$ cat src/rtl/pipe_hazard_ctrl_if.sv
// Control bundle between the pipeline datapath and the hazard controller.
// The datapath side drives the instruction words and pipe events, and the controller returns the stage controls and status.
interface pipe_hazard_ctrl_if;
    logic [31:0] IR_D;
    logic [31:0] IR_E;
    logic [31:0] IR_M;
    logic        redirect_E;
    logic        mem_busy;
    logic        stall_F;
    logic        stall_D;
    logic        bubble_E;
    logic        flush_D;
    logic        freeze;
    logic        pc_redirect;
    logic [1:0]  state;
    logic [15:0] stall_cnt;
    logic [15:0] flush_cnt;

    modport master (
        output IR_D, IR_E, IR_M, redirect_E, mem_busy,
        input  stall_F, stall_D, bubble_E, flush_D, freeze, pc_redirect,
        input  state, stall_cnt, flush_cnt
    );

    modport slave (
        input  IR_D, IR_E, IR_M, redirect_E, mem_busy,
        output stall_F, stall_D, bubble_E, flush_D, freeze, pc_redirect,
        output state, stall_cnt, flush_cnt
    );
endinterface

$ cat src/rtl/pipe_hazard_ctrl.sv
// Hazard/sequencing controller for the F/D/E/M/W pipe: stall, bubble, flush, freeze and PC redirect.
// Latency: controls are combinational (0 cycles); state and counters register 1 cycle later.
// Backpressure: mem_busy freezes the whole pipe and overrides any redirect or data hazard.
module pipe_hazard_ctrl (
    input  logic               clk,
    input  logic               rst_n,
    pipe_hazard_ctrl_if.slave  bus
);
    localparam logic [1:0] ST_RUN   = 2'b00;
    localparam logic [1:0] ST_STALL = 2'b01;
    localparam logic [1:0] ST_HOLD  = 2'b10;

    localparam logic [5:0] OP_NOP  = 6'b000000;
    localparam logic [5:0] OP_LOAD = 6'b001001;
    localparam logic [5:0] OP_JMP  = 6'b001011;

    logic [5:0]  w_op_d, w_op_e, w_op_m;
    logic [4:0]  w_dst_e, w_dst_m;
    logic [4:0]  w_src1, w_src2;
    logic        w_src1_vld, w_src2_vld;
    logic        w_alu_d, w_wr_e, w_wr_m;
    logic        w_hit_e, w_hit_m, w_hazard;
    logic        w_stall_f, w_stall_d, w_bubble_e, w_flush_d, w_freeze, w_pc_redirect;
    logic [1:0]  w_state_nxt;
    logic [1:0]  r_state;
    logic [15:0] r_stall_cnt, r_flush_cnt;

    assign w_op_d  = bus.IR_D[31:26];
    assign w_op_e  = bus.IR_E[31:26];
    assign w_op_m  = bus.IR_M[31:26];
    assign w_dst_e = bus.IR_E[25:21];
    assign w_dst_m = bus.IR_M[25:21];

    assign w_alu_d = (w_op_d[5:3] == 3'b000) && (w_op_d != OP_NOP);
    assign w_wr_e  = ((w_op_e[5:3] == 3'b000) && (w_op_e != OP_NOP)) || (w_op_e == OP_LOAD);
    assign w_wr_m  = ((w_op_m[5:3] == 3'b000) && (w_op_m != OP_NOP)) || (w_op_m == OP_LOAD);

    // Source 2 is rt for ALU ops and the [25:21] field for branches, stores and immediates.
    assign w_src1     = bus.IR_D[20:16];
    assign w_src2     = w_alu_d ? bus.IR_D[15:11] : bus.IR_D[25:21];
    assign w_src1_vld = (w_op_d != OP_NOP) && (w_op_d != OP_JMP);
    assign w_src2_vld = w_src1_vld && (w_op_d != OP_LOAD);

    assign w_hit_e = w_wr_e && ((w_src1_vld && (w_src1 == w_dst_e)) ||
                                (w_src2_vld && (w_src2 == w_dst_e)));
    assign w_hit_m = w_wr_m && ((w_src1_vld && (w_src1 == w_dst_m)) ||
                                (w_src2_vld && (w_src2 == w_dst_m)));
    assign w_hazard = w_hit_e || w_hit_m;

    always_comb begin
        w_stall_f     = 1'b0;
        w_stall_d     = 1'b0;
        w_bubble_e    = 1'b0;
        w_flush_d     = 1'b0;
        w_freeze      = 1'b0;
        w_pc_redirect = 1'b0;
        if (bus.mem_busy) begin
            w_freeze  = 1'b1;
            w_stall_f = 1'b1;
            w_stall_d = 1'b1;
        end else if (bus.redirect_E) begin
            w_pc_redirect = 1'b1;
            w_flush_d     = 1'b1;
            w_bubble_e    = 1'b1;
        end else if (w_hazard) begin
            w_stall_f  = 1'b1;
            w_stall_d  = 1'b1;
            w_bubble_e = 1'b1;
        end
    end

    // Controls that load or steer the pipe are held off while reset is asserted.
    assign bus.stall_F     = w_stall_f;
    assign bus.stall_D     = w_stall_d;
    assign bus.freeze      = w_freeze;
    assign bus.bubble_E    = w_bubble_e    & rst_n;
    assign bus.flush_D     = w_flush_d     & rst_n;
    assign bus.pc_redirect = w_pc_redirect & rst_n;

    always_comb begin
        w_state_nxt = ST_RUN;
        if (bus.mem_busy) begin
            w_state_nxt = ST_HOLD;
        end else if (w_hazard && !bus.redirect_E) begin
            w_state_nxt = ST_STALL;
        end
    end

    always_ff @(posedge clk or negedge rst_n) begin
        if (!rst_n) begin
            r_state     <= ST_RUN;
            r_stall_cnt <= 16'd0;
            r_flush_cnt <= 16'd0;
        end else begin
            r_state <= w_state_nxt;
            if (!bus.mem_busy && !bus.redirect_E && w_hazard && (r_stall_cnt != 16'hFFFF)) begin
                r_stall_cnt <= r_stall_cnt + 16'd1;
            end
            if (!bus.mem_busy && bus.redirect_E && (r_flush_cnt != 16'hFFFF)) begin
                r_flush_cnt <= r_flush_cnt + 16'd1;
            end
        end
    end

    assign bus.state     = r_state;
    assign bus.stall_cnt = r_stall_cnt;
    assign bus.flush_cnt = r_flush_cnt;
endmodule

$ cat src/flat_wrapper.sv
// flat-port wrapper written by rule: the top's interface ports become plain ports
module pipe_hazard_ctrl_flat 
  (clk, rst_n, bus_IR_D, bus_IR_E, bus_IR_M, bus_redirect_E, bus_mem_busy, bus_stall_F, bus_stall_D, bus_bubble_E, bus_flush_D, bus_freeze, bus_pc_redirect, bus_state, bus_stall_cnt, bus_flush_cnt);
  pipe_hazard_ctrl_if bus_i ();
  input  logic clk;
  input  logic rst_n;
  input wire logic [$bits(bus_i.IR_D)-1:0] bus_IR_D;
  input wire logic [$bits(bus_i.IR_E)-1:0] bus_IR_E;
  input wire logic [$bits(bus_i.IR_M)-1:0] bus_IR_M;
  input wire logic [$bits(bus_i.redirect_E)-1:0] bus_redirect_E;
  input wire logic [$bits(bus_i.mem_busy)-1:0] bus_mem_busy;
  output wire logic [$bits(bus_i.stall_F)-1:0] bus_stall_F;
  output wire logic [$bits(bus_i.stall_D)-1:0] bus_stall_D;
  output wire logic [$bits(bus_i.bubble_E)-1:0] bus_bubble_E;
  output wire logic [$bits(bus_i.flush_D)-1:0] bus_flush_D;
  output wire logic [$bits(bus_i.freeze)-1:0] bus_freeze;
  output wire logic [$bits(bus_i.pc_redirect)-1:0] bus_pc_redirect;
  output wire logic [$bits(bus_i.state)-1:0] bus_state;
  output wire logic [$bits(bus_i.stall_cnt)-1:0] bus_stall_cnt;
  output wire logic [$bits(bus_i.flush_cnt)-1:0] bus_flush_cnt;
  assign bus_i.IR_D = bus_IR_D;
  assign bus_i.IR_E = bus_IR_E;
  assign bus_i.IR_M = bus_IR_M;
  assign bus_i.redirect_E = bus_redirect_E;
  assign bus_i.mem_busy = bus_mem_busy;
  assign bus_stall_F = bus_i.stall_F;
  assign bus_stall_D = bus_i.stall_D;
  assign bus_bubble_E = bus_i.bubble_E;
  assign bus_flush_D = bus_i.flush_D;
  assign bus_freeze = bus_i.freeze;
  assign bus_pc_redirect = bus_i.pc_redirect;
  assign bus_state = bus_i.state;
  assign bus_stall_cnt = bus_i.stall_cnt;
  assign bus_flush_cnt = bus_i.flush_cnt;
  pipe_hazard_ctrl u_core (.clk(clk), .rst_n(rst_n), .bus(bus_i));
endmodule
$ cat config.mk
export PLATFORM = ihp-sg13g2
export DESIGN_NAME = pipe_hazard_ctrl_flat
export DESIGN_NICKNAME = d
export VERILOG_FILES = /design/src/rtl/pipe_hazard_ctrl_if.sv /design/src/rtl/pipe_hazard_ctrl.sv /design/src/flat_wrapper.sv
export SDC_FILE = /design/constraint.sdc
export NUM_CORES = 1
export LEC_CHECK = 0
export BUFFER_PORTS_ARGS = -buffer_cell sg13g2_buf_2
export CORE_AREA = 18 18 128 98
export DETAILED_ROUTE_END_ITERATION = 10
export DIE_AREA = 0 0 146 116
export GPL_ROUTABILITY_DRIVEN = 1
export PLACE_DENSITY = 0.78
export SLEW_MARGIN = 0
export SYNTH_ARGS = -nofsm -noshare
export SYNTH_HDL_FRONTEND = slang
export SYNTH_SLANG_ARGS = --single-unit
$ cat constraint.sdc
create_clock -name clk -period 1.9 [get_ports clk]
set_input_delay 0.095 -clock clk [delete_from_list [all_inputs] [get_ports clk]]
set_output_delay 0.095 -clock clk [all_outputs]
set_load 0.02 [all_outputs]
# After elaboration in Yosys (flattened, before gate mapping)
# Cells that the tools add are included.
# W data, S select, Z words.
[totals] register_bits=34 inputBits=100
[classes] addsub=2 eq_ne=10 mux=11 n_bitwise=2 reduce_logical=30
[ops] op="$add A16 B1 Y16 const B" n=2
[ops] op="$ne A16 B16 Y1 const B" n=2
[ops] op="$eq A5 B5 Y1" n=4
[ops] op="$reduce_bool A6 Y1" n=3
[ops] op="$logic_and A1 B1 Y1" n=17
[ops] op="$eq A6 B4 Y1 const B" n=2
[ops] op="$ne A6 B4 Y1 const B" n=2
[ops] op="$logic_not A3 Y1" n=3
[ops] op="$mux W1" n=9
[ops] op="$logic_or A1 B1 Y1" n=5
[ops] op="$mux W5" n=1
[ops] op="$and A1 B1 Y1" n=2
[ops] op="$logic_not A1 Y1" n=2
[ops] op="$mux W2" n=1

# Logic depth before layout (Yosys ltp)
# Gate-level depths: netlist of the first run.
[depth] depth_word=12 depth_mapped=9

# Least setup slack after synthesis of the first run
# Ideal clock, no wire load.
[synth_path] path_kind="input -> register" start="in bus_IR_D[31]" end="reg u_core.r_stall_cnt[14] (netlist: u_core.bus.stall_cnt[14])" setup_time_ns=0.122 arrival_time_ns=1.291 setup_slack_ns=0.487 path_stages=8 path_cell_list="or3_1 -> nor2_2 -> mux2_2 -> a22oi_1 -> nand4_1 -> and2_1 -> nor4_2 -> mux2_1"
[synth_between] elab_chain_len=10
[synth_rtl] item="start: declaration" line_no="flat_wrapper.sv:7" source="input wire logic [$bits(bus_i.IR_D)-1:0] bus_IR_D;"
[synth_rtl] item="$reduce_bool A6 Y1 / $logic_not A3 Y1 (equally long branches)" line_no="pipe_hazard_ctrl.sv:34, pipe_hazard_ctrl.sv:41"
[synth_rtl] item="$logic_and A1 B1 Y1" line_no="pipe_hazard_ctrl.sv:34" source="assign w_alu_d = (w_op_d[5:3] == 3'b000) && (w_op_d != OP_NOP);"
[synth_rtl] item="$mux W5" line_no="pipe_hazard_ctrl.sv:40" source="assign w_src2 = w_alu_d ? bus.IR_D[15:11] : bus.IR_D[25:21];"
[synth_rtl] item="$eq A5 B5 Y1 (on tied branches)" line_no="pipe_hazard_ctrl.sv:45, pipe_hazard_ctrl.sv:47"
[synth_rtl] item="$logic_and A1 B1 Y1 (on tied branches)" line_no="pipe_hazard_ctrl.sv:45, pipe_hazard_ctrl.sv:47"
[synth_rtl] item="$logic_or A1 B1 Y1 (on tied branches)" line_no="pipe_hazard_ctrl.sv:44, pipe_hazard_ctrl.sv:46"
[synth_rtl] item="$logic_and A1 B1 Y1 (on tied branches)" line_no="pipe_hazard_ctrl.sv:44, pipe_hazard_ctrl.sv:46"
[synth_rtl] item="$logic_or A1 B1 Y1 *" line_no="pipe_hazard_ctrl.sv:48" source="assign w_hazard = w_hit_e || w_hit_m;"
[synth_rtl] item="$logic_and A1 B1 Y1 * (2 in series)" line_no="pipe_hazard_ctrl.sv:96" source="if (!bus.mem_busy && !bus.redirect_E && w_hazard && (r_stall_cnt != 16'hFFFF)) begin"
[synth_rtl] item="end signal: assignment" line_no="pipe_hazard_ctrl.sv:97" source="r_stall_cnt <= r_stall_cnt + 16'd1;"
[synth_rtl] item="end: declaration" line_no="pipe_hazard_ctrl.sv:26" source="logic [15:0] r_stall_cnt, r_flush_cnt;"
# Every way passes the cells marked *; elsewhere a longest branch is shown, timed or not.
# A chain may end at the register's enable or synchronous reset.

# Worst setup path after layout of the first run
[layout_path] start="in bus_IR_D[31]" end="out bus_stall_D"
[layout_between] elab_chain_len=11
[layout_rtl] item="$reduce_bool A6 Y1 / $logic_not A3 Y1 (equally long branches)" line_no="pipe_hazard_ctrl.sv:34, pipe_hazard_ctrl.sv:41"
[layout_rtl] item="$logic_and A1 B1 Y1" line_no="pipe_hazard_ctrl.sv:34"
[layout_rtl] item="$mux W5" line_no="pipe_hazard_ctrl.sv:40"
[layout_rtl] item="$eq A5 B5 Y1 (on tied branches)" line_no="pipe_hazard_ctrl.sv:45, pipe_hazard_ctrl.sv:47"
[layout_rtl] item="$logic_and A1 B1 Y1 (on tied branches)" line_no="pipe_hazard_ctrl.sv:45, pipe_hazard_ctrl.sv:47"
[layout_rtl] item="$logic_or A1 B1 Y1 (on tied branches)" line_no="pipe_hazard_ctrl.sv:44, pipe_hazard_ctrl.sv:46"
[layout_rtl] item="$logic_and A1 B1 Y1 (on tied branches)" line_no="pipe_hazard_ctrl.sv:44, pipe_hazard_ctrl.sv:46"
[layout_rtl] item="$logic_or A1 B1 Y1 *" line_no="pipe_hazard_ctrl.sv:48"
[layout_rtl] item="$mux W1 *" line_no="pipe_hazard_ctrl.sv:65" source="end else if (w_hazard) begin"
[layout_rtl] item="$mux W1 *" line_no="pipe_hazard_ctrl.sv:61" source="end else if (bus.redirect_E) begin"
[layout_rtl] item="$mux W1 *" line_no="pipe_hazard_ctrl.sv:57" source="if (bus.mem_busy) begin"
[layout_rtl] item="end: declaration" line_no="flat_wrapper.sv:13" source="output wire logic [$bits(bus_i.stall_D)-1:0] bus_stall_D;"
# Marks and branches as above.

==> impl_metrics.json, run 1 <==
{
  "post_drt_wl_per_cell_um": 24.7,
  "clk_latency_ps": 220,
  "numPortBuffers": 86,
  "drv_cap": 0,
  "worst_slack_ps": 347,
  "grt_pass1_vias": 1922,
  "intPower_mw": 1.36,
  "cts_tree": "built",
  "fin_worst_skew_ps": 2.87,
  "yosys.cell_types.count": 31,
  "setup_viol": 0,
  "swShare_pct": 20.4,
  "fmax_mhz": 644,
  "grt_usage_pct": 6.59,
  "num_io_pins": 140,
  "crit_slowest_cell": "mux2_2",
  "critPathTopFamily": "simple AND/OR/NAND/NOR gates",
  "p_per_area_nw_per_um2": 366,
  "grt_max_degree": 9,
  "drv_fanout": 0,
  "r2r_slack_ps": 370,
  "ys_ff_latch": 34,
  "dieArea_sq_um": 16900,
  "switching_power_mw": 0.349,
  "num_antenna_cells": 0,
  "top_usage_layer": "Metal2",
  "syn_area_per_cell_sq_um": 16.8,
  "status": "finished, final reports clean",
  "muxShareOfSynthArea_pct": 2.59,
  "synth_nets": 321,
  "max_stage_delay_ps": 230,
  "row_count": 20,
  "clkPwrFrac_pct": 20.0,
  "startpoint": "bus_IR_D[31]",
  "syn_inst": 221,
  "finalCritPeriodShare_pct": 81.8,
  "final_nets": 423,
  "synth-main-ff-cell": "dfrbpq_1",
  "ir_worst_vdd_mv": 3.73,
  "relSlewSlack_pct": 87.7,
  "total_leakage_power_nw": 245,
  "timing.rr.end": "u_core.bus.stall_cnt[5]",
  "die_w_um": 146,
  "worstSetupStartpointType": "primary input",
  "synth_xor_area_share_pct": 16.8,
  "clockBufferDepth": 2,
  "grtUsagemetal4_pct": 0,
  "viasPerCell": 5.57,
  "r2r_cells": 10,
  "tapCellCount": 0,
  "grt_pass1_wl_um": 12500,
  "crit_top_cell": "buf_2",
  "die_h_um": 116,
  "globalRoutemetal2Util_pct": 17.3,
  "min_from": "bus_redirect_E",
  "pre_cts_ws_ps": 253,
  "drive_gt1_share_pct": 31.8,
  "yosys.area_share.simple_pct": 25.5,
  "grt_overflow": 0,
  "stdcell_area_sq_um": 4680,
  "numClockSinks": 34,
  "drv_slew": 0,
  "clockRootBuffer": "buf_4",
  "synth_warnings": 1,
  "dp_hpwl_um": 6800,
  "grt.metal3_usage_pct": 9.96,
  "min_to": "u_core.bus.state[0]",
  "worstPathArrival_ps": 1460,
  "gp_congestion": 0.499,
  "yosysSeqAreaShare_pct": 44.9,
  "dr_total_vias": 1823,
  "hold_depth": 3,
  "cts_setup_buffers": 0,
  "cp-end-kind": "primary output",
  "drt_iter0_drc": 58,
  "timing.final.hold_violations": 0,
  "worst-path-buf-inv": 2,
  "rsz0062_at_grt": "false",
  "timing.rr.start": "u_core.bus.stall_cnt[0]",
  "synth_comb_area_leader": "simple AND/OR/NAND/NOR gates",
  "antenna_found_initial": 0,
  "syn_to_final_growth_pct": 26.3,
  "fin_crit_ps": 1550,
  "fin_tns_setup_ps": 0,
  "routed_wl_um": 8090,
  "drc": 0,
  "syn_area_sq_um": 3710,
  "power_frac_comb_pct": 14.9,
  "path_clk_slew_ps": 40,
  "ant_nets": 0,
  "path_max_fanout": 8,
  "cts_buffers": 9,
  "core-area_sq_um": 8270,
  "drtPass1Iterations": 4,
  "hp-class": "primary input to flip-flop",
  "placed_area_sq_um": 4500,
  "crit_required_ps": 1800,
  "htree_levels": 3,
  "path_cells": "buf_2 > or3_1 > nor2_2 > mux2_2 > a21oi_1 > nand4_1 > and2_1 > or2_1 > nand2b_1 > buf_2",
  "crit_type": "primary input to primary output",
  "p_seq_share_pct": 65.1,
  "synth_compound_area_share_pct": 7.29,
  "start_util_pct": 44.8,
  "worst_pin_slew_ps": 307
}
[cell usage after synthesis, types with 3 or more instances]
master    number  share of area, %
nand4_1       12               3.5
and2_1         9               2.2
nor3_1         6               1.5
xor2_1        10               3.9
nor2b_1        3              0.73
mux2_2         3               1.6
nand2_1       16               3.1
nor2_1        11               2.2
nand3_1       15               3.7
or3_1          4               1.4
buf_1          3              0.59
a22oi_1        6               1.8
o21ai_1        7               1.7
a21oi_1        5               1.2
xnor2_1       33                13
and4_1         3               1.2
a21o_1         3               1.0
and3_1         4               1.4
nand2b_1      10               2.4
dfrbpq_1      34                45
inv_1         11               1.6
[through the flow]
step / power [mW] / utilization [%] / hold slack, ps / cells
after floorplan: 1.24 / - / 127 / 221
after global placement: 1.38 / 54.4 / 240 / 311
after detailed placement: 1.38 / 54.4 / 245 / 311
after CTS: 1.73 / 56.4 / 10.8 / 326
after global routing: 1.79 / 56.6 / 115 / 327
final: 1.71 / 56.6 / 112 / 327
[worst max path at each step]
stage	cells after the start	end	slack [ps]
after CTS	10	bus_stall_D	340
after detailed placement	10	u_core.bus.stall_cnt[13]	250
after global routing	10	bus_stall_F	210
final	10	bus_stall_D	350
after floorplan	8	u_core.bus.stall_cnt[14]	490
after global placement	9	u_core.bus.stall_cnt[14]	270
[logic make-up after synthesis]
kind of cell	count (synthesis)
DFF	34
buffers and inverters	15
muxes	5
xor gates and xnor gates	43
and+or+nand+nor	99
AOI/OAI and AO/OA	25
[routing by layer]
layer   share of wire, %  wire length (um)
Metal5                 0                 0
Metal4              0.73                59
Metal3                41              3310
Metal2                58              4720
[worst register-to-register path: cells and delay by family (launching register included)]
family,cells,stage delay (ps)
and+or+nand+nor,5,680
DFF,1,250
buffers and inverters,2,210
AOI/OAI and AO/OA,2,180
xor gates and xnor gates,1,80
[layout make-up]
type | count | area (sq um)
sequential | 34 | 1670
clock buffer | 9 | 131
fill | 479 | 3590
timing repair buffer | 95 | 856
inverter | 11 | 59.9
clock inverter | 6 | 32.7
multi-input combinational | 172 | 1940
[sequential cells by signal (all words and copies together) (netlist names)]
signal                flops
u_core.bus.stall_cnt     16
u_core.bus.flush_cnt     16
u_core.bus.state          2
[placed cells by master, fill, tap and decap left out, types with 2 or more instances in the layout]
cell type and instances:
a221oi_1 2, nand4_1 12, mux2_1 2, and4_1 3
nor2_1 11, or3_1 4, and2_1 9, xnor2_1 33
xor2_1 10, buf_1 7, a21oi_2 2, buf_4 9
a22oi_1 6, inv_1 17, a21oi_1 5, mux2_2 3
nand2b_1 10, nor2b_1 3, o21ai_1 7, buf_2 87
dfrbpq_1 34, nand3_1 15, a21o_1 3, nand2_1 16
and3_1 4, nor3_1 6
[power by group through the flow]
stage,clock network [mW],logic [mW],registers (mW)
3_3_place_gp,0,0.253,1.12
5_1_grt,0.382,0.280,1.12
3_5_place_dp,0,0.255,1.13
4_1_cts,0.350,0.258,1.12
2_1_floorplan,0,0.0907,1.15
6_report,0.343,0.256,1.12
[repair_timing]
action | 4_1_cts | 5_1_grt
endpoints found under the hold margin | 0 | 1
hold buffers | 0 | 1
gates resized for setup | 0 | 0
Power figures use the tool's default switching activity.
==> run 2, diff against run 1 <==
- clock period: 1.9 -> 1.5 ns (I/O delays scaled with it)
==> run 2 against run 1 <==
Net effect:
- critical path type unchanged
- sequential cell count did not move
- wire length rose by 6.3%
- global-route usage rose by 0.31 points
- die area did not move
- register-to-register slack got worse by 250 ps
- the run now ends with negative setup slack unresolved
- critical path depth rose by 2
- final cell count rose by 8.3%
==> impl_metrics.json, run 2 (same netlist as run 1, synthesis figures left out) <==
{
  "ant_nets": 0,
  "clkPwrFrac_pct": 20.2,
  "finalCritPeriodShare_pct": 100,
  "worst_slack_ps": -2.83,
  "drv_slew": 0,
  "r2r_slack_ps": 120,
  "p_seq_share_pct": 62.8,
  "htree_levels": 3,
  "swShare_pct": 21.2,
  "rsz0062_at_grt": "true",
  "grt_usage_pct": 6.90,
  "switching_power_mw": 0.474,
  "p_per_area_nw_per_um2": 446,
  "worst-path-buf-inv": 4,
  "timing.rr.start": "u_core.bus.stall_cnt[3]",
  "crit_slowest_cell": "nand4_1",
  "clockBufferDepth": 2,
  "grt_overflow": 0,
  "num_antenna_cells": 0,
  "grt_pass1_vias": 1950,
  "clk_latency_ps": 230,
  "power_frac_comb_pct": 17.0,
  "tapCellCount": 0,
  "cts_buffers": 9,
  "topRoutingLayerUsed": "Metal5",
  "numClockSinks": 34,
  "wl_metal4_um": 98,
  "r2r_cells": 10,
  "crit_type": "primary input to primary output",
  "drc": 0,
  "routed_wl_um": 8590,
  "fin_crit_ps": 1500,
  "post_drt_wl_per_cell_um": 24.3,
  "placed_area_sq_um": 4690,
  "path_clk_slew_ps": 40,
  "dp_hpwl_um": 7080,
  "grt_pass1_wl_um": 12900,
  "dieArea_sq_um": 16900,
  "drtPass1Iterations": 4,
  "die_h_um": 116,
  "intPower_mw": 1.76,
  "relSlewSlack_pct": 91.4,
  "final_common_cell": "buf_2",
  "drive_gt1_share_pct": 31.9,
  "dp_cells": 332,
  "max_stage_delay_ps": 170,
  "num_io_pins": 140,
  "wl_metal2_um": 4950,
  "metal3_length_um": 3540,
  "timing.final.hold_violations": 0,
  "fin_util_pct": 60.4,
  "die_w_um": 146,
  "path_max_fanout": 6,
  "grt_max_degree": 9,
  "start_util_pct": 44.8,
  "fin_worst_skew_ps": 4.18,
  "clockRootBuffer": "buf_4",
  "pre_cts_ws_ps": -79.4,
  "fin_cells": 354,
  "numPortBuffers": 86,
  "dr_total_vias": 1926,
  "timing.rr.end": "u_core.bus.stall_cnt[7]",
  "stdcell_area_sq_um": 5000,
  "drt_iter0_drc": 50,
  "worstSetupStartpointType": "primary input",
  "worst_pin_slew_ps": 215,
  "gp_congestion": 0.500,
  "cts_tree": "built",
  "setup_viol": 2,
  "drv_fanout": 0,
  "syn_to_final_growth_pct": 34.8,
  "drv_cap": 0,
  "status": "finished, violations left",
  "violations": "negative setup slack",
  "row_count": 20,
  "final_nets": 450,
  "hp-class": "primary input to asynchronous set/reset pin",
  "viasPerCell": 5.44,
  "cp_num_cells": 12,
  "worstPathArrival_ps": 1430,
  "crit_required_ps": 1420,
  "path_cells": "buf_16 > or3_1 > nor2_2 > buf_2 > nand4_1 > nand3_1 > nand4_1 > and2_1 > buf_1 > or2_1 > nand2b_1 > buf_2",
  "critPathTopFamily": "simple AND/OR/NAND/NOR gates",
  "layout_common_cells": "buf_2 (86), xnor2_1 (33), dfrbpq_1 (32), buf_1 (30), inv_1 (17)",
  "antenna_found_initial": 0,
  "core-area_sq_um": 8270,
  "fmax_mhz": 665,
  "cp-end-kind": "primary output",
  "ir_worst_vdd_mv": 4.24,
  "total_leakage_power_nw": 236
}
-- run 2: final cells by class --
type | count | area [sq um]
sequential | 34 | 1670
clock buffer | 9 | 131
inverter | 11 | 59.9
multi-input combinational | 172 | 1950
timing repair buffer | 122 | 1150
clock inverter | 6 | 32.7
fill | 445 | 3280
-- run 2: timing repair --
action                     in CTS  in global routing
pin swaps                       3                 10
setup buffers                   3                  3
resized for setup               0                 11
hold buffers                    1                  0
hold endpoints to repair        1                  0
setup endpoints to repair       2                 19
-- run 2: worst max path at each step --
stage / to / from / slack, ps
after floorplan: u_core.bus.stall_cnt[14] / bus_IR_D[31] / 110
after global placement: u_core.bus.stall_cnt[3] / bus_IR_D[31] / -60
after detailed placement: u_core.bus.stall_cnt[3] / bus_IR_D[31] / -80
after CTS: bus_stall_D / bus_IR_D[31] / 20
after global routing: bus_stall_F / bus_IR_D[31] / -80
final: bus_stall_D / bus_IR_D[31] / -3
-- run 2: stage by stage --
stage / power [mW] / hold WS, ps / TNS [ps]
after floorplan: 1.57 / 107 / 0
after global placement: 1.76 / 222 / -234
after detailed placement: 1.78 / 226 / -386
after CTS: 2.23 / 77.2 / 0
after global routing: 2.32 / 76.2 / -182
final: 2.23 / 90.3 / -4.70
-- run 2: routing by layer --
layer | vias up | track usage (%)
Metal1 | 1053 | -
Metal2 | 842 | 17.8
Metal3 | 29 | 10.6
Metal4 | 2 | 0.0544
Metal5 | - | 0
-- run 2: power groups by stage --
stage	Sequential (mW)	Clock, mW	Combinational [mW]
finish	1.40	0.449	0.379
global route	1.41	0.494	0.412
CTS	1.40	0.463	0.374
detailed placement	1.41	0	0.371
global placement	1.40	0	0.357
floorplan	1.46	0	0.115
-- run 2: worst reg2reg max path, stage delays in order (launching register included) --
cell and delay [ps]:
dfrbpq_1 190, and4_1 190, nand4_1 170, nor3_2 130, nand2_2 90, o21ai_1 120
a21oi_2 60, buf_8 100, buf_8 70, nand2b_1 40, xnor2_1 80
==> run 3, diff against run 2 <==
- CORE_AREA: 18 18 128 98 -> 18 18 133 102
- DIE_AREA: 0 0 146 116 -> 0 0 151 120
- PLACE_DENSITY: 0.78 -> 0.75
- clock period: 1.5 -> 1.2 ns (I/O delays scaled with it)
==> run 3 against run 2 <==
Net effect:
- the flow still finishes with violations (negative setup slack)
- via count rose by 12%
- worst setup slack got worse by 280 ps
- final cell count rose by 18%
- final area rose by 11%
- count of clock-buffer cells in the layout rose by 1
- utilization rose by 0.75 points
- sequential share of layout area fell by 3.1 points
- worst hold slack got worse by 34 ps
- combinational power rose by 51%
- total power rose by 28%
- critical path type unchanged
- critical endpoint unchanged
- largest cell class unchanged
- highest routed layer is now Metal4
==> impl_metrics.json, run 3 (same netlist as run 1, synthesis figures left out) <==
{
  "drtPass1Iterations": 4,
  "startpoint": "bus_IR_D[31]",
  "routed_wl_um": 9450,
  "num_antenna_cells": 0,
  "fmax_mhz": 675,
  "syn_to_final_growth_pct": 50.2,
  "antenna_found_initial": 0,
  "start_util_pct": 40.7,
  "status": "finished, violations left",
  "path_max_fanout": 4,
  "grt_overflow": 0,
  "design_power_total_mw": 2.87,
  "fin_cells": 419,
  "cts_tree": "built",
  "finalCritPeriodShare_pct": 123,
  "path_clk_slew_ps": 40,
  "viasPerCell": 5.15,
  "numPortBuffers": 86,
  "r2r_slack_ps": -160,
  "grt_pass1_vias": 2281,
  "clk_latency_ps": 220,
  "gp_congestion": 0.510,
  "crit_type": "primary input to primary output",
  "post_drt_wl_per_cell_um": 22.5,
  "worst_pin_slew_ps": 215,
  "fin_tns_setup_ps": -3450,
  "dr_total_vias": 2159,
  "n_fill_cell": 506,
  "ir_worst_vdd_mv": 3.70,
  "worstSetupStartpointType": "primary input",
  "drv_cap": 0,
  "drv_slew": 0,
  "drv_fanout": 0,
  "row_count": 21,
  "drive_gt1_share_pct": 33.9,
  "r2r_cells": 10,
  "cp-end-kind": "primary output",
  "wl_metal2_um": 5350,
  "grt_max_degree": 9,
  "drt_iter0_drc": 100,
  "core-area_sq_um": 9110,
  "fin_crit_ps": 1480,
  "num_io_pins": 140,
  "numClockSinks": 34,
  "grt_pass1_wl_um": 14600,
  "die_h_um": 120,
  "dieArea_sq_um": 18100,
  "clockBufferDepth": 2,
  "timing.rr.start": "u_core.bus.stall_cnt[1]",
  "final_nets": 514,
  "wl_metal4_um": 281,
  "total_leakage_power_nw": 253,
  "violations": "negative setup slack",
  "timing.final.hold_violations": 0,
  "topRoutingLayerUsed": "Metal4",
  "crit_required_ps": 1140,
  "ant_nets": 0,
  "setup_viol": 20,
  "hp-class": "primary input to asynchronous set/reset pin",
  "dp_cells": 382,
  "layout_common_cells": "buf_1 (90), buf_2 (90), xnor2_1 (33), dfrbpq_1 (22), inv_1 (17)",
  "fin_worst_skew_ps": 5.99,
  "rsz0062_at_grt": "true",
  "crit_end": "bus_stall_D",
  "worst_slack_ps": -281,
  "worstPathArrival_ps": 1420,
  "clockRootBuffer": "buf_4",
  "fin_util_pct": 61.1,
  "timing.rr.end": "u_core.bus.stall_cnt[1]",
  "drc": 0,
  "die_w_um": 151,
  "seqCellArea_sq_um": 1690,
  "grt_usage_pct": 7.19,
  "dp_hpwl_um": 7590,
  "htree_levels": 3,
  "relSlewSlack_pct": 91.4,
  "metal3_length_um": 3810,
  "p_per_area_nw_per_um2": 515,
  "multiInputGateArea_sq_um": 2010,
  "tapCellCount": 0,
  "cts_buffers": 9
}
==> run 3: cell types whose count changed in the layout (fill, tap and decap cells not counted), sizes merged <==
cell / previous run / this run
buf: 130 / 195
==> run 3: worst max-delay path, cell delays in order <==
cell and delay (ps):
buf_16 60, or3_1 160, nor2_2 110, buf_2 120, mux2_2 180, a22oi_1 70, nand4_1 160, and2_1 120
buf_2 80, or2_1 110, nand2b_1 70, buf_2 120
==> run 3: repair_timing <==
item	4_1_cts	5_1_grt
hold buffers	1	0
endpoints found under the hold margin	1	0
endpoints found under the setup margin	22	29
pin swaps	26	16
resized for setup	8	15
setup buffers	17	9
==> run 3: stage by stage <==
step	hold slack [ps]	cell area, sq um	worst slack, ps
2_1_floorplan	92.2	3750	-170
3_3_place_gp	205	5070	-292
3_5_place_dp	208	5070	-369
4_1_cts	44.2	5440	-239
5_1_grt	37.0	5570	-365
6_report	56.6	5570	-281
==> run 3: worst min path at each step <==
stage | slack [ps] | cells past startpoint | start | end
finish | 60 | 1 | rst_n | u_core.bus.stall_cnt[4]
global route | 40 | 1 | rst_n | u_core.bus.stall_cnt[5]
CTS | 40 | 1 | rst_n | u_core.bus.stall_cnt[4]
detailed placement | 210 | 1 | bus_mem_busy | u_core.bus.state[1]
global placement | 200 | 1 | bus_mem_busy | u_core.bus.state[1]
floorplan | 90 | 0 | bus_mem_busy | u_core.bus.state[1]
==> run 3: layout make-up <==
type / instances / share of cell area [%]
Multi-Input combinational cell: 172 / 36.1
Inverter: 11 / 1.08
Clock buffer: 10 / 2.48
Timing Repair Buffer: 186 / 29.5
Clock inverter: 6 / 0.587
Sequential cell: 34 / 30.3
==> run 3: routing by layer <==
layer,global-route usage [%],vias up
Metal3,11.0,52
Metal1,-,1187
Metal4,0.280,0
Metal5,0,-
Metal2,18.3,920
==> run 3: power breakdown <==
group / switching (mW) / internal (mW) / total, mW
clock network: 0.265 / 0.299 / 0.564
registers: 0.0322 / 1.70 / 1.73
logic: 0.306 / 0.266 / 0.572
total: 0.603 / 2.26 / 2.87
